[config.mk]
export PLATFORM = ihp-sg13g2
export DESIGN_NAME = fma16_norm_flat
export DESIGN_NICKNAME = d
export VERILOG_FILES = /design/src/rtl/fma16_norm_if.sv /design/src/rtl/fma16_norm.sv /design/src/flat_wrapper.sv
export SDC_FILE = /design/constraint.sdc
export NUM_CORES = 1
export LEC_CHECK = 0
export BUFFER_PORTS_ARGS = -buffer_cell sg13g2_buf_4
export CORE_UTILIZATION = 55
export DETAILED_ROUTE_END_ITERATION = 8
export PLACE_DENSITY_LB_ADDON = 0.12
export SLEW_MARGIN = 20
export SYNTH_ARGS = -nofsm -noshare
export SYNTH_HDL_FRONTEND = slang
export SYNTH_SLANG_ARGS = --single-unit
[constraint.sdc]
create_clock -name clk -period 3.2 [get_ports clk]
set_input_delay 0.48 -clock clk [delete_from_list [all_inputs] [get_ports clk]]
set_output_delay 0.48 -clock clk [all_outputs]
set_load 0.05 [all_outputs]
[src/rtl/fma16_norm_if.sv]
// Handshake and data bundle between the fma16 add stage, the normalization stage and the rounding stage.
// slave is the normalization stage side; master is the upstream/downstream environment side.
`timescale 1ns/1ps
interface fma16_norm_if;
    logic        in_valid;
    logic        in_ready;
    logic        As;
    logic [6:0]  Ae;
    logic [36:0] Am;
    logic        AStickyIn;
    logic [1:0]  RndModeIn;
    logic        out_valid;
    logic        out_ready;
    logic        Ss;
    logic [6:0]  Se;
    logic [35:0] Sm;
    logic        ASticky;
    logic [1:0]  RndMode;

    modport slave (
        input  in_valid, As, Ae, Am, AStickyIn, RndModeIn, out_ready,
        output in_ready, out_valid, Ss, Se, Sm, ASticky, RndMode
    );

    modport master (
        output in_valid, As, Ae, Am, AStickyIn, RndModeIn, out_ready,
        input  in_ready, out_valid, Ss, Se, Sm, ASticky, RndMode
    );
endinterface

[src/rtl/fma16_norm.sv]
// fma16 normalization stage: leading-one detect and shift of the signed-magnitude sum, valid/ready pipelined.
// Define FMA16_NORM_PIPE2_EN for the two-stage (LZC | shift) pipeline; otherwise one registered stage.
`timescale 1ns/1ps
module fma16_norm (
    input  logic          clk,
    input  logic          reset,
    fma16_norm_if.slave   bus
);

    function automatic logic [5:0] lzc36(input logic [35:0] v);
        logic [5:0] n;
        logic       found;
        n     = 6'd0;
        found = 1'b0;
        for (int i = 35; i >= 0; i--) begin
            if (found) begin
                found = 1'b1;
            end else if (v[i]) begin
                found = 1'b1;
            end else begin
                n = n + 6'd1;
            end
        end
        return n;
    endfunction

    function automatic logic [35:0] norm_mant(input logic [36:0] m, input logic [5:0] lz,
                                              input logic carry, input logic zero);
        if (carry) begin
            return m[36:1];
        end else if (zero) begin
            return 36'd0;
        end else begin
            return m[35:0] << lz;
        end
    endfunction

    // Exponent wraps modulo 128; range checking is left to the rounding stage.
    function automatic logic [6:0] norm_exp(input logic [6:0] e, input logic [5:0] lz,
                                            input logic carry, input logic zero);
        if (carry) begin
            return e + 7'd1;
        end else if (zero) begin
            return 7'd0;
        end else begin
            return e - {1'b0, lz};
        end
    endfunction

    logic        out_valid_r;
    logic        ss_r;
    logic [6:0]  se_r;
    logic [35:0] sm_r;
    logic        sticky_r;
    logic [1:0]  rnd_r;
    logic        in_ready_s;

`ifdef FMA16_NORM_PIPE2_EN
    logic        s1_valid_r;
    logic        s1_s_r;
    logic [6:0]  s1_e_r;
    logic [36:0] s1_m_r;
    logic        s1_st_r;
    logic [1:0]  s1_rm_r;
    logic [5:0]  s1_lz_r;
    logic        s1_carry_r;
    logic        s1_zero_r;
    logic        s1_advance_s;
    logic        s2_load_s;

    // Stage advance: stage 2 frees when empty or drained; stage 1 moves when stage 2 frees.
    always_comb begin
        s2_load_s    = !out_valid_r | bus.out_ready;
        s1_advance_s = s1_valid_r & s2_load_s;
        in_ready_s   = !s1_valid_r | s1_advance_s;
    end

    // Stage 1: capture operands with leading-zero count and carry/zero classification.
    always_ff @(posedge clk) begin
        if (reset) begin
            s1_valid_r <= 1'b0;
            s1_s_r     <= 1'b0;
            s1_e_r     <= 7'd0;
            s1_m_r     <= 37'd0;
            s1_st_r    <= 1'b0;
            s1_rm_r    <= 2'd0;
            s1_lz_r    <= 6'd0;
            s1_carry_r <= 1'b0;
            s1_zero_r  <= 1'b0;
        end else if (in_ready_s) begin
            s1_valid_r <= bus.in_valid;
            if (bus.in_valid) begin
                s1_s_r     <= bus.As;
                s1_e_r     <= bus.Ae;
                s1_m_r     <= bus.Am;
                s1_st_r    <= bus.AStickyIn;
                s1_rm_r    <= bus.RndModeIn;
                s1_lz_r    <= lzc36(bus.Am[35:0]);
                s1_carry_r <= bus.Am[36];
                s1_zero_r  <= (bus.Am == 37'd0);
            end
        end
    end

    // Stage 2 / output register: apply the shift and exponent adjust.
    always_ff @(posedge clk) begin
        if (reset) begin
            out_valid_r <= 1'b0;
            ss_r        <= 1'b0;
            se_r        <= 7'd0;
            sm_r        <= 36'd0;
            sticky_r    <= 1'b0;
            rnd_r       <= 2'd0;
        end else if (s2_load_s) begin
            out_valid_r <= s1_valid_r;
            if (s1_valid_r) begin
                ss_r     <= s1_s_r;
                se_r     <= norm_exp(s1_e_r, s1_lz_r, s1_carry_r, s1_zero_r);
                sm_r     <= norm_mant(s1_m_r, s1_lz_r, s1_carry_r, s1_zero_r);
                sticky_r <= s1_st_r | (s1_carry_r & s1_m_r[0]);
                rnd_r    <= s1_rm_r;
            end
        end
    end
`else
    logic [5:0]  lz_s;
    logic        carry_s;
    logic        zero_s;

    // Single stage: classify the incoming sum and decide whether the output register may load.
    always_comb begin
        lz_s       = lzc36(bus.Am[35:0]);
        carry_s    = bus.Am[36];
        zero_s     = (bus.Am == 37'd0);
        in_ready_s = !out_valid_r | bus.out_ready;
    end

    // Output register: full normalization in one cycle.
    always_ff @(posedge clk) begin
        if (reset) begin
            out_valid_r <= 1'b0;
            ss_r        <= 1'b0;
            se_r        <= 7'd0;
            sm_r        <= 36'd0;
            sticky_r    <= 1'b0;
            rnd_r       <= 2'd0;
        end else if (in_ready_s) begin
            out_valid_r <= bus.in_valid;
            if (bus.in_valid) begin
                ss_r     <= bus.As;
                se_r     <= norm_exp(bus.Ae, lz_s, carry_s, zero_s);
                sm_r     <= norm_mant(bus.Am, lz_s, carry_s, zero_s);
                sticky_r <= bus.AStickyIn | (carry_s & bus.Am[0]);
                rnd_r    <= bus.RndModeIn;
            end
        end
    end
`endif

    assign bus.in_ready  = in_ready_s;
    assign bus.out_valid = out_valid_r;
    assign bus.Ss        = ss_r;
    assign bus.Se        = se_r;
    assign bus.Sm        = sm_r;
    assign bus.ASticky   = sticky_r;
    assign bus.RndMode   = rnd_r;

endmodule

[src/flat_wrapper.sv]
// flat-port wrapper written by rule: the top's interface ports become plain ports
module fma16_norm_flat 
  (clk, reset, bus_in_valid, bus_As, bus_Ae, bus_Am, bus_AStickyIn, bus_RndModeIn, bus_out_ready, bus_in_ready, bus_out_valid, bus_Ss, bus_Se, bus_Sm, bus_ASticky, bus_RndMode);
  fma16_norm_if bus_i ();
  input  logic clk;
  input  logic reset;
  input wire logic [$bits(bus_i.in_valid)-1:0] bus_in_valid;
  input wire logic [$bits(bus_i.As)-1:0] bus_As;
  input wire logic [$bits(bus_i.Ae)-1:0] bus_Ae;
  input wire logic [$bits(bus_i.Am)-1:0] bus_Am;
  input wire logic [$bits(bus_i.AStickyIn)-1:0] bus_AStickyIn;
  input wire logic [$bits(bus_i.RndModeIn)-1:0] bus_RndModeIn;
  input wire logic [$bits(bus_i.out_ready)-1:0] bus_out_ready;
  output wire logic [$bits(bus_i.in_ready)-1:0] bus_in_ready;
  output wire logic [$bits(bus_i.out_valid)-1:0] bus_out_valid;
  output wire logic [$bits(bus_i.Ss)-1:0] bus_Ss;
  output wire logic [$bits(bus_i.Se)-1:0] bus_Se;
  output wire logic [$bits(bus_i.Sm)-1:0] bus_Sm;
  output wire logic [$bits(bus_i.ASticky)-1:0] bus_ASticky;
  output wire logic [$bits(bus_i.RndMode)-1:0] bus_RndMode;
  assign bus_i.in_valid = bus_in_valid;
  assign bus_i.As = bus_As;
  assign bus_i.Ae = bus_Ae;
  assign bus_i.Am = bus_Am;
  assign bus_i.AStickyIn = bus_AStickyIn;
  assign bus_i.RndModeIn = bus_RndModeIn;
  assign bus_i.out_ready = bus_out_ready;
  assign bus_in_ready = bus_i.in_ready;
  assign bus_out_valid = bus_i.out_valid;
  assign bus_Ss = bus_i.Ss;
  assign bus_Se = bus_i.Se;
  assign bus_Sm = bus_i.Sm;
  assign bus_ASticky = bus_i.ASticky;
  assign bus_RndMode = bus_i.RndMode;
  fma16_norm u_core (.clk(clk), .reset(reset), .bus(bus_i));
endmodule
== Yosys cells after proc, flatten, opt, wreduce, memory -nomap -nowiden ==
Index checks and enable logic that the tools add are counted.
W data, S select, Z words.
Word-level totals
  register bits after elaboration: 48
  logic and storage cells: 194
  output and inout port bits: 49
Operators by class
  shift operators: 1
  mux-type cells: 144
  reductions and logical operators: 3
  $add $sub $neg: 37
  bitwise gates (word level): 3
Operator list (count)
  $mux W6: 70
  $add A6 B1 Y6 const B: 34
  $mux W36: 2
  $mux W1: 70
  $logic_not A37 Y1: 1
  $shl A36 B6 Y36: 1
  $mux W7: 2
  $add A7 B1 Y7 const B: 1
  $sub A7 B6 Y7: 1
  $add A1 B1 Y2 const B: 1
  $or A1 B1 Y1: 2
  $reduce_and A2 Y1: 1
  $and A1 B1 Y1: 1
  $logic_not A1 Y1: 1

== Longest topological paths before layout ==
Gate-level depths: netlist of run 1.
  word-level depth: 109
  gate-level depth with buffers: 23
  mapped depth without buffers: 14

== Worst setup path after synthesis of run 1 ==
Ideal clock, no wire load.
  kind: input port to flip-flop
  from: input port bus_Am[35]
  to: register u_core.sm_r[26], in the netlist u_core.bus.Sm[26]
  cell stages on the path: 21
  arrival time: 2.938 ns
  setup slack: 0.124 ns
  data required time: 3.062 ns
  buffers on the path: 7
  cells stage by stage: buf_8 -> nor4_2 -> and2_1 -> buf_8 -> a21oi_2 -> mux2_1 -> o21ai_1 -> buf_2 -> mux2_1 -> buf_2 -> nor3_2 -> nand2_2 -> buf_8 -> a22oi_1 -> buf_8 -> buf_16 -> mux2_1 -> mux2_1 -> o21ai_1 -> a21oi_1 -> a221oi_1
On the way
  word-level cells in the longest chain between the ends: 109
  elaborated cells on any way between the ends: 145
  those cells by class: add/sub: 35; shift: 1; mux: 108; reduce/logical: 1
Ends and longest elaborated chain
  start: declaration: RTL line flat_wrapper.sv:10  | input wire logic [$bits(bus_i.Am)-1:0] bus_Am;
  $mux W1: RTL line fma16_norm.sv:18  | end else if (v[i]) begin
  $add A1 B1 Y2: RTL line fma16_norm.sv:21  | n = n + 6'd1;
  $mux W6: RTL line fma16_norm.sv:18
  $mux W6: RTL line fma16_norm.sv:16  | if (found) begin
  $add A6 B1 Y6: RTL line fma16_norm.sv:21
  $mux W6: RTL line fma16_norm.sv:18
  $mux W6: RTL line fma16_norm.sv:16
  $add A6 B1 Y6: RTL line fma16_norm.sv:21
  (+93 left out)
  $mux W6: RTL line fma16_norm.sv:18
  $mux W6: RTL line fma16_norm.sv:16
  $add A6 B1 Y6: RTL line fma16_norm.sv:21
  $mux W6: RTL line fma16_norm.sv:18
  $mux W6: RTL line fma16_norm.sv:16
  $shl A36 B6 Y36: RTL line fma16_norm.sv:34  | return m[35:0] << lz;
  $mux W36 (*): RTL line fma16_norm.sv:31  | end else if (zero) begin
  $mux W36 (*): RTL line fma16_norm.sv:29  | if (carry) begin
  end signal: assignment: RTL line fma16_norm.sv:152  | sm_r <= norm_mant(bus.Am, lz_s, carry_s, zero_s);
  end: declaration: RTL line fma16_norm.sv:53  | logic [35:0] sm_r;
Every way passes the cells marked *; elsewhere a longest branch is shown, timed or not.
A chain may end at the register's enable or synchronous reset.

== Worst setup path in the final report of run 1 ==
  from: input port bus_Am[31]
  to: register u_core.sm_r[10], in the netlist u_core.bus.Sm[10]
On the way
  word-level cells in the longest chain between the ends: 98
  elaborated cells on any way between the ends: 131
  those cells by class: add/sub: 31; shift: 1; mux: 98; reduce/logical: 1
Ends and longest elaborated chain (RTL line)
  $mux W6: fma16_norm.sv:18
  $mux W6: fma16_norm.sv:16
  $add A6 B1 Y6: fma16_norm.sv:21
  $mux W6: fma16_norm.sv:18
  $mux W6: fma16_norm.sv:16
  $add A6 B1 Y6: fma16_norm.sv:21
  $mux W6: fma16_norm.sv:18
  $mux W6: fma16_norm.sv:16
  (+82 left out)
  $mux W6: fma16_norm.sv:18
  $mux W6: fma16_norm.sv:16
  $add A6 B1 Y6: fma16_norm.sv:21
  $mux W6: fma16_norm.sv:18
  $mux W6: fma16_norm.sv:16
  $shl A36 B6 Y36: fma16_norm.sv:34
  $mux W36 (*): fma16_norm.sv:31
  $mux W36 (*): fma16_norm.sv:29
Marks and branches as above.

==> impl_metrics.py, run 1 <==
metrics = {
    "run_status": {
        "status": "finished, final reports clean",
    },
    "cts": {
        "clock_sinks": 48,
        "cts_buffers": 9,
        "clk_path_buf_depth": 2,
        "worstSkewPairLatency_ns": 0.18,
        "cts-root-buf": "buf_8",
        "clkTransAtPathRegs_ns": 0.03,
        "cts_tree": "done",
        "htreeDepth": 3,
    },
    "route": {
        "vias": 8219,
        "wire_per_inst_um": 28.2,
        "initialDrtViolationCount": 816,
        "drtPass1Iterations": 5,
        "ant_nets": 0,
        "drcViolationCount": 0,
        "wl_metal3_um": 14700,
        "metal4_length_um": 3650,
        "avgViaCountPerCell": 6.83,
        "wl_um": 33900,
        "wl_metal2_um": 15500,
    },
    "synthesis": {
        "avgSynthCellArea_sq_um": 12.6,
        "synth_top_area_cell": "dfrbpq_1",
        "synth_flop_cell": "dfrbpq_1",
        "syn_area_sq_mm": 0.0112,
        "synth_cells": 884,
        "ys_ff_latch": 48,
        "synthTopCellsByCount": "80 x o21ai_1, 79 x nand2_1, 76 x nor2_1",
        "synth_top_area_share": 0.210,
        "yosysSeqAreaShare": 0.210,
        "ys_warn_count": 1,
        "yosys.cell_types.count": 41,
        "synth.most_common_cell": "o21ai_1",
        "synth_area_leaders": "dfrbpq_1 21%, mux2_1 7.3%, a221oi_1 6.9%",
    },
    "worst_setup_path": {
        "crit_path_end_kind": "flop",
        "cp-endpoint": "u_core.bus.Sm[10]$_SDFFE_PP0P_",
        "crit_path_cell_trace": "buf_16 > nand2b_1 > a221oi_1 > buf_2 > mux2_2 > buf_1 > nand2_2 > buf_2 > a221oi_1 > buf_2 > and2_2 > nand3_1 > buf_2 > nor4_2 > a22oi_1 > buf_8 > buf_1 > mux2_1 > mux2_1 > o21ai_1 > buf_1 > a221oi_1 > nor3_1",
        "crit_path_frequent_cell": "buf_2",
        "crit_required_ns": 3.25,
        "critPathLaunch": "bus_Am[31]",
        "crit_arrival_ns": 3.24,
        "path_buf_inv": 9,
        "reg2reg_from": "u_core.bus.out_valid$_SDFFE_PP0P_",
        "ff2ff_setup_slack_ns": 1.78,
        "critPathSlowestCell": "a221oi_1",
        "crit-reg2reg-capture": "u_core.bus.Sm[0]$_SDFFE_PP0P_",
        "cp.depth": 23,
        "path_class": "in2reg",
        "r2r_cells": 8,
        "slowest_delay_ns": 0.20,
        "start_kind": "primary input",
        "critPathTopFamily": "buffers and inverters",
        "critPathMaxFanout": 8,
    },
    "placement": {
        "port_buffers": 100,
        "dp_slack_ns": -0.297,
        "dp_hpwl_um": 27900,
        "place.gp.congestion": 0.602,
        "dp.cells": 1147,
    },
    "die": {
        "die-area_sq_mm": 0.0315,
        "dieWidth_um": 178,
        "rows": 37,
        "die_height_um": 178,
        "core_area_sq_mm": 0.0199,
        "ios": 101,
        "num_tap_cells": 0,
        "initial_core_util": 0.562,
    },
    "grt": {
        "grt.total_usage": 0.139,
        "grt_pass1_wl_um": 51000,
        "grt_overflow": 0,
        "grt_max_degree": 9,
        "grt_antenna_before_repair": 0,
        "grt_pass1_vias": 7533,
    },
    "flow_run": {
        "cap_viol_max_count": 0,
    },
    "sta": {
        "tightest_slew_ns": 0.359,
        "postLayoutSetupSlackWorst_ns": 0.00223,
        "clock.fmax_mhz": 313,
        "maxSlewViolCount": 0,
        "final_hold_viol_count": 0,
        "fin_worst_skew_ns": 0.00280,
        "rsz0062_at_grt": "yes",
        "drv_fanout": 0,
        "fin_crit_sh": 0.999,
        "fin_crit_ns": 3.20,
        "slew_headroom": 0.857,
        "setup_viol_count_final": 0,
    },
    "pwr": {
        "power_density_mw_per_mm2": 135,
        "totalPowerFinal_mw": 1.95,
        "leakage_nw": 426,
        "vdd_drop_max_v": 0.00146,
    },
    "hold_path": {
        "min_path_type": "reg2reg",
    },
    "cells_and_area": {
        "area_delta_synth_final_pct": 29.8,
        "drive_gt1_frac": 0.175,
        "final_nets": 1257,
        "n_antenna_cell": 0,
        "layout.cells.non_filler": 1203,
        "fin_util": 0.730,
    },
}
-- registers in the layout (all words and copies together), names as in the netlist --
signal and flops:
u_core.bus.RndMode 2, u_core.bus.ASticky 1, u_core.bus.Se 7, u_core.bus.Sm 36, u_core.bus.out_valid 1, u_core.bus.Ss 1
-- where the power goes --
group / switching [mW] / internal (mW) / total [mW]
sequential: 0.0179 / 0.868 / 0.886
combinational: 0.410 / 0.299 / 0.709
clock: 0.152 / 0.207 / 0.359
total: 0.579 / 1.37 / 1.95
-- through the flow --
| step | setup TNS [ns] | cell area [sq um] | hold WS [ns] |
|---|---|---|---|
| after CTS | 0 | 13900 | 0.307 |
| after detailed placement | -6.91 | 13700 | 0.298 |
| final | 0 | 14500 | 0.302 |
| after global placement | -3.47 | 13700 | 0.290 |
| after floorplan | 0 | 11500 | 0.406 |
| after global routing | -1.99 | 14500 | 0.328 |
-- kinds of logic after synthesis --
logic type | Yosys count | synth area share
other | 1 | 0.000650
DFF | 48 | 0.210
AOI/OAI and AO/OA | 244 | 0.236
and+or+nand+nor | 361 | 0.291
xor gates and xnor gates | 18 | 0.0234
buffers and inverters | 154 | 0.121
muxes | 58 | 0.117
-- worst register-to-register path, delay by kind of cell, from the launching register on --
family	cells	stage delay (ns)
DFF	1	0.18
buffers and inverters	4	0.74
and+or+nand+nor	4	0.36
-- how the worst min path moves through the flow --
stage                                  startpoint                                  to  slack (ns)  depth (start not counted)
2_1_floorplan      u_core.bus.Sm[17]$_SDFFE_PP0P_      u_core.bus.Sm[17]$_SDFFE_PP0P_        0.41                          2
3_3_place_gp   u_core.bus.RndMode[0]$_SDFFE_PP0P_  u_core.bus.RndMode[0]$_SDFFE_PP0P_        0.29                          2
3_5_place_dp           u_core.bus.Ss$_SDFFE_PP0P_          u_core.bus.Ss$_SDFFE_PP0P_        0.30                          2
4_1_cts                u_core.bus.Ss$_SDFFE_PP0P_          u_core.bus.Ss$_SDFFE_PP0P_        0.31                          2
5_1_grt        u_core.bus.RndMode[0]$_SDFFE_PP0P_  u_core.bus.RndMode[0]$_SDFFE_PP0P_        0.33                          2
6_report               u_core.bus.Ss$_SDFFE_PP0P_          u_core.bus.Ss$_SDFFE_PP0P_        0.30                          2
-- cells in the final DEF (no fill, tap or decap), types with 46 or more instances in the layout --
| cell type | netlist | layout |
|---|---|---|
| buf_1 | 59 | 210 |
| buf_4 | 9 | 108 |
| o21ai_1 | 80 | 80 |
| nand2_1 | 79 | 77 |
| nor2_1 | 76 | 73 |
| a21oi_1 | 65 | 62 |
| a221oi_1 | 53 | 53 |
| dfrbpq_1 | 48 | 48 |
| tiehi | 1 | 48 |
| inv_1 | 46 | 46 |
-- area by class of cell --
type                            instances  area (sq um)
Multi-Input combinational cell        681          7550
Sequential cell                        48          2350
Timing Repair Buffer                  371          3800
Tie cell                               48           348
Inverter                               46           250
Fill cell                            1007          5370
Clock buffer                            9           212
-- routing by layer --
metal / track usage / vias to the layer above / share of wire
Metal5: 0 / - / 0.00044
Metal3: 0.214 / 584 / 0.43
Metal1: - / 3810 / -
Metal4: 0.0145 / 6 / 0.11
Metal2: 0.344 / 3819 / 0.46
-- what timing repair did --
| item | CTS | global route |
|---|---|---|
| resized for setup | 5 | 38 |
| hold buffers | 0 | 0 |
| pin swaps | 3 | 55 |
| setup buffers | 5 | 43 |
| setup endpoints to repair | 17 | 41 |
Note: power is estimated with default switching activity, not from simulation.
==> inputs of run 2 (changes only) <==
--- a/config.mk
+++ b/config.mk
@@ -6,7 +6,7 @@
 export NUM_CORES = 1
 export LEC_CHECK = 0
 export BUFFER_PORTS_ARGS = -buffer_cell sg13g2_buf_4
-export CORE_UTILIZATION = 55
+export CORE_UTILIZATION = 38
 export DETAILED_ROUTE_END_ITERATION = 8
 export PLACE_DENSITY_LB_ADDON = 0.12
 export SLEW_MARGIN = 20
==> constraint.sdc (replaced) <==
create_clock -name clk -period 2.55 [get_ports clk]
set_input_delay 0.3825 -clock clk [delete_from_list [all_inputs] [get_ports clk]]
set_output_delay 0.3825 -clock clk [all_outputs]
set_load 0.05 [all_outputs]
==> run 2 against run 1 <==
Compared with the run above:
- the run now ends with negative setup slack unresolved
- sequential share of layout area down 1.5 points
- flip-flop and latch count unchanged
- final cell count up 11%
- worst setup slack worse by 0.58 ns
- via count down 1.1%
- hold slack worse by 0.0086 ns
- combinational power up 38%
- power up 30%
- global-route usage down 2.7 points
- sequential power up 25%
- routed wire length up 7.9%
- clock power up 23%
- critical endpoint unchanged
- largest cell class unchanged
==> impl_metrics.py, run 2 (synthesis gave the netlist of run 1 again) <==
metrics = {
    "sta": {
        "fin_worst_skew_ns": 0.00230,
        "final_hold_viol_count": 0,
        "setup_viol_count_final": 41,
        "drv_fanout": 0,
        "slew_headroom": 0.857,
        "postLayoutSetupSlackWorst_ns": -0.580,
        "clock.fmax_mhz": 319,
        "maxSlewViolCount": 0,
        "fin_tns_setup_ns": -19.64,
        "rsz0062_at_grt": "yes",
        "tightest_slew_ns": 0.359,
        "fin_crit_ns": 3.13,
        "fin_crit_sh": 1.23,
    },
    "cts": {
        "worstSkewPairLatency_ns": 0.17,
        "clkTransAtPathRegs_ns": 0.03,
        "hold_buffers": 0,
        "clk_path_buf_depth": 2,
        "cts-root-buf": "buf_8",
        "clock_sinks": 48,
        "cts_buffers": 9,
        "htreeDepth": 3,
        "cts_tree": "done",
    },
    "cells_and_area": {
        "layout_commonest_cell": "buf_1",
        "drive_gt1_frac": 0.201,
        "n_antenna_cell": 0,
        "final_nets": 1385,
        "largest_register_ffs": 36,
        "area_delta_synth_final_pct": 43.4,
        "layout_common_cells": "310 x buf_1, 105 x buf_4, 80 x o21ai_1",
        "fin_util": 0.564,
    },
    "run_status": {
        "violations": "negative setup slack",
        "status": "finished, violations left",
    },
    "worst_setup_path": {
        "crit_arrival_ns": 3.18,
        "reg2reg_from": "u_core.bus.out_valid$_SDFFE_PP0P_",
        "crit_path_end_kind": "flop",
        "critPathMaxFanout": 5,
        "crit-reg2reg-capture": "u_core.bus.Sm[21]$_SDFFE_PP0P_",
        "start_kind": "primary input",
        "crit_required_ns": 2.60,
        "r2r_cells": 8,
        "path_class": "in2reg",
        "ff2ff_setup_slack_ns": 1.08,
    },
    "die": {
        "die-area_sq_mm": 0.0426,
        "die_height_um": 206,
        "dieWidth_um": 206,
        "ios": 101,
        "rows": 44,
        "core_area_sq_mm": 0.0284,
        "num_tap_cells": 0,
        "initial_core_util": 0.393,
    },
    "route": {
        "avgViaCountPerCell": 6.11,
        "initialDrtViolationCount": 688,
        "vias": 8130,
        "wire_per_inst_um": 27.5,
        "drcViolationCount": 0,
        "wl_um": 36600,
        "ant_nets": 0,
        "drtPass1Iterations": 5,
    },
    "pwr": {
        "leakage_nw": 861,
        "vdd_drop_max_v": 0.00279,
        "power_density_mw_per_mm2": 158,
    },
    "placement": {
        "port_buffers": 100,
        "place.gp.congestion": 0.525,
        "dp_hpwl_um": 30400,
    },
    "grt": {
        "grt_max_degree": 9,
        "grt_pass1_wl_um": 54700,
        "grt.total_usage": 0.112,
        "grt_overflow": 0,
        "grt_pass1_vias": 8054,
        "grt_antenna_before_repair": 0,
    },
    "flow_run": {
        "cap_viol_max_count": 0,
    },
    "hold_path": {
        "min-delay-start": "u_core.bus.Sm[17]$_SDFFE_PP0P_",
        "min_path_type": "reg2reg",
        "min_to": "u_core.bus.Sm[17]$_SDFFE_PP0P_",
        "hold_depth": 2,
    },
}
## run 2: worst max-delay path by stage
stage | from | endpoint | slack [ns]
floorplan | bus_Am[34] | u_core.bus.Sm[26]$_SDFFE_PP0P_ | -0.41
global placement | bus_Am[34] | u_core.bus.Sm[17]$_SDFFE_PP0P_ | -0.84
detailed placement | bus_Am[34] | u_core.bus.Sm[17]$_SDFFE_PP0P_ | -0.82
CTS | bus_Am[33] | u_core.bus.Sm[17]$_SDFFE_PP0P_ | -0.53
global route | bus_Am[35] | u_core.bus.Sm[22]$_SDFFE_PP0P_ | -0.74
finish | bus_Am[35] | u_core.bus.Sm[10]$_SDFFE_PP0P_ | -0.58
## run 2: cell type report
class,instances,area (sq um)
fill,1734,12400
multi-input combinational,681,7670
timing repair buffer,499,5200
sequential,48,2350
tie,48,348
inverter,46,252
clock buffer,9,212
## run 2: stage by stage
step	std cells	setup WS, ns	hold WS [ns]	area (sq um)	power [mW]
floorplan	931	-0.409	0.406	11700	1.66
global placement	1259	-0.843	0.283	14700	2.00
detailed placement	1259	-0.819	0.288	14700	2.00
CTS	1315	-0.527	0.296	15700	2.51
global route	1331	-0.743	0.310	16000	2.65
finish	1331	-0.580	0.293	16000	2.54
## run 2: metal layers
metal	global-route usage	vias to the layer above	routed length, um
Metal4	0.00511	6	1920
Metal3	0.193	285	17300
Metal5	0	-	23
Metal1	-	4059	-
Metal2	0.259	3780	17300
## run 2: worst max-delay path, stage by stage
cell,delay [ns]
buf_16,0.06
nor4_2,0.15
buf_2,0.13
and2_2,0.12
buf_1,0.08
a21oi_2,0.07
mux2_1,0.16
o21ai_1,0.15
buf_8,0.12
buf_8,0.07
mux2_2,0.20
buf_8,0.09
nor4_2,0.19
buf_2,0.16
nor3_2,0.04
a221oi_1,0.15
buf_1,0.13
mux2_1,0.12
mux2_1,0.13
o21ai_1,0.10
buf_1,0.10
a221oi_1,0.20
nor3_1,0.08
## run 2: timing repair
item | 4_1_cts | 5_1_grt
pin swaps | 62 | 67
setup buffers | 52 | 27
endpoints found under the setup margin | 41 | 42
resized for setup | 69 | 36
## run 2: power breakdown
group / switching, mW / internal (mW)
Clock: 0.184 / 0.259
Sequential: 0.0214 / 1.09
Combinational: 0.539 / 0.442
Total: 0.744 / 1.79
==> inputs of run 3 (changes only) <==
--- a/config.mk
+++ b/config.mk
@@ -5,9 +5,11 @@
 export SDC_FILE = /design/constraint.sdc
 export NUM_CORES = 1
 export LEC_CHECK = 0
+export ABC_AREA = 1
 export BUFFER_PORTS_ARGS = -buffer_cell sg13g2_buf_4
 export CORE_UTILIZATION = 38
 export DETAILED_ROUTE_END_ITERATION = 8
+export GPL_ROUTABILITY_DRIVEN = 0
 export PLACE_DENSITY_LB_ADDON = 0.12
 export SLEW_MARGIN = 20
 export SYNTH_ARGS = -nofsm -noshare
==> run 3 against run 2 <==
Compared with the run above:
- the flow still finishes with violations (negative setup slack)
- final cell count up 8.1%
- global-route usage is 0.67 points lower
- critical path depth grew 40
- first-iteration DRC count is 2.0% lower
- clock skew barely moved
- area after synthesis down 17%
- synthesized cell count is 3.1% lower
- power is 9.3% lower
- clock power is essentially flat
- design area shrank 4.6%
- sequential power about the same
- critical path type unchanged
- largest cell class unchanged
- largest power group unchanged
==> impl_metrics.py, run 3 <==
metrics = {
    "synthesis": {
        "synthXorXnorAreaFrac": 0.0172,
        "yosys.cell_types.count": 33,
        "synth_cells": 857,
        "synth_area_leaders": "dfrbpq_1 25%, nand2_1 14%, nand3_1 12%",
        "synth_top_area_cell": "dfrbpq_1",
        "syn_area_sq_mm": 0.00929,
        "ys_warn_count": 1,
        "avgSynthCellArea_sq_um": 10.8,
        "synthTopCellsByCount": "178 x nand2_1, 126 x nand3_1, 112 x a21oi_1",
        "ys_ff_latch": 48,
        "synth-compound-area-share": 0.231,
        "yosysSeqAreaShare": 0.253,
        "synth.area.mux_share": 0.00391,
        "synth-simple-area-share": 0.388,
        "synth.most_common_cell": "nand2_1",
        "synth_comb_area_leader": "simple AND/OR/NAND/NOR gates",
        "synth_flop_cell": "dfrbpq_1",
        "synth_top_area_share": 0.253,
    },
    "cells_and_area": {
        "drive_gt1_frac": 0.201,
        "layout_commonest_cell": "buf_1",
        "final_nets": 1493,
        "layout.cells.non_filler": 1439,
        "fin_util": 0.648,
        "final_area_sq_mm": 0.0153,
        "largest_register_ffs": 36,
        "area_delta_synth_final_pct": 64.7,
        "n_antenna_cell": 0,
        "layout_common_cells": "423 x buf_1, 130 x nand2_1, 126 x nand3_1",
    },
    "worst_setup_path": {
        "crit_required_ns": 2.59,
        "path_class": "in2reg",
        "path_buf_inv": 29,
        "critPathSlowestCell": "o21ai_1",
        "start_kind": "primary input",
        "critPathMaxFanout": 4,
        "crit_arrival_ns": 5.89,
        "critPathTopFamily": "buffers and inverters",
        "slowest_delay_ns": 0.20,
        "crit_path_end_kind": "flop",
        "crit_path_frequent_cell": "buf_1",
    },
    "grt": {
        "grt_antenna_before_repair": 0,
        "grt_overflow": 0,
        "grt_pass1_vias": 7026,
        "grt_pass1_wl_um": 44900,
        "grt_max_degree": 9,
        "grt.total_usage": 0.106,
    },
    "flow_run": {
        "cap_viol_max_count": 0,
    },
    "route": {
        "drcViolationCount": 0,
        "wl_metal3_um": 13700,
        "initialDrtViolationCount": 674,
        "wl_metal2_um": 16400,
        "avgViaCountPerCell": 5.53,
        "ant_nets": 0,
        "wire_per_inst_um": 22.8,
        "wl_um": 32900,
        "metal4_length_um": 2760,
        "vias": 7962,
        "drtPass1Iterations": 5,
    },
    "cts": {
        "cts_buffers": 9,
        "worstSkewPairLatency_ns": 0.17,
        "cts-root-buf": "buf_8",
        "clk_path_buf_depth": 2,
        "htreeDepth": 3,
        "clkTransAtPathRegs_ns": 0.03,
        "clock_sinks": 48,
        "cts_tree": "done",
    },
    "sta": {
        "tightest_slew_ns": 0.307,
        "setup_viol_count_final": 42,
        "drv_fanout": 0,
        "rsz0062_at_grt": "yes",
        "clock.fmax_mhz": 171,
        "fin_crit_ns": 5.85,
        "slew_headroom": 0.878,
        "fin_tns_setup_ns": -129.76,
        "final_hold_viol_count": 0,
        "fin_worst_skew_ns": 0.00194,
        "fin_crit_sh": 2.29,
        "postLayoutSetupSlackWorst_ns": -3.30,
        "maxSlewViolCount": 0,
    },
    "placement": {
        "placed_area_sq_mm": 0.0133,
        "port_buffers": 100,
        "dp_hpwl_um": 25000,
        "dp.cells": 1259,
    },
    "die": {
        "die-area_sq_mm": 0.0366,
        "num_tap_cells": 0,
        "core_area_sq_mm": 0.0236,
        "dieWidth_um": 191,
        "ios": 101,
        "initial_core_util": 0.394,
        "rows": 40,
        "die_height_um": 191,
    },
    "run_status": {
        "violations": "negative setup slack",
        "status": "finished, violations left",
    },
    "hold_path": {
        "min_path_type": "reg2reg",
    },
    "pwr": {
        "vdd_drop_max_v": 0.00326,
        "leakage_nw": 596,
        "power_density_mw_per_mm2": 150,
        "totalPowerFinal_mw": 2.30,
    },
}
-- run 3: cell count changes after synthesis, sizes merged, moves of 16 or more --
| cell | delta |
|---|---|
| nor3 | -30 |
| and2 | -16 |
| nand4 | -16 |
| buf | -62 |
| mux2 | -43 |
| a21o | -17 |
| a221oi | -48 |
| nand3 | +98 |
| inv | +45 |
| nand2 | +113 |
| a21oi | +46 |
| nor2 | -34 |
-- run 3: final cells by class --
class / count / area, sq um
inverter: 91 / 533
tie: 48 / 348
multi-input combinational: 671 / 6340
fill: 1399 / 8290
clock buffer: 9 / 212
timing repair buffer: 572 / 5500
sequential: 48 / 2350
-- run 3: repair_timing --
| item | 4_1_cts | 5_1_grt |
|---|---|---|
| hold buffers | 0 | 0 |
| resized for setup | 13 | 94 |
| pin swaps | 8 | 87 |
| endpoints found under the setup margin | 42 | 42 |
| setup buffers | 2 | 183 |
-- run 3: per-layer routing --
layer   GRT usage  vias up  share of wire
Metal1          -     4052              -
Metal2      0.261     3549           0.50
Metal3      0.169      359           0.42
Metal4    0.00243        2          0.084
Metal5          0        -        0.00061
-- run 3: logic make-up after synthesis --
| logic type | Yosys count |
|---|---|
| AO/OA/AOI/OAI | 226 |
| flip-flops | 48 |
| buffers and inverters | 137 |
| multiplexers | 2 |
| AND/OR/NAND/NOR | 432 |
| XOR/XNOR | 11 |
| other | 1 |
-- run 3: worst register-to-register path: cells and delay by family (launching register included) --
family                 cells  stage delay, ns
AO/OA/AOI/OAI              2            0.17
flip-flops                 1            0.18
AND/OR/NAND/NOR            2            0.25
buffers and inverters      4            0.73
-- run 3: per-stage QoR --
stage / setup slack, ns / hold slack (ns)
after detailed placement: -3.03 / 0.281
after global placement: -2.89 / 0.278
after floorplan: -2.61 / 0.413
after CTS: -2.74 / 0.290
after global routing: -3.81 / 0.298
final: -3.30 / 0.290
-- run 3: worst paths after layout --
| kind | startpoint | to | slack (ns) | cells after the start |
|---|---|---|---|---|
| worst max-delay path | bus_Am[34] | u_core.bus.Sm[21]$_SDFFE_PP0P_ | -3.30 | 63 |
| worst max register to register | u_core.bus.out_valid$_SDFFE_PP0P_ | u_core.bus.Sm[1]$_SDFFE_PP0P_ | 1.10 | 8 |
| worst min-delay path | u_core.bus.Ss$_SDFFE_PP0P_ | u_core.bus.Ss$_SDFFE_PP0P_ | 0.29 | 2 |
| worst min register to register | u_core.bus.Ss$_SDFFE_PP0P_ | u_core.bus.Ss$_SDFFE_PP0P_ | 0.29 | 2 |
-- run 3: power by group --
part           total, mW  switching, mW  internal [mW]
logic              0.749          0.436          0.312
registers           1.11         0.0222           1.09
clock network      0.441          0.181          0.259
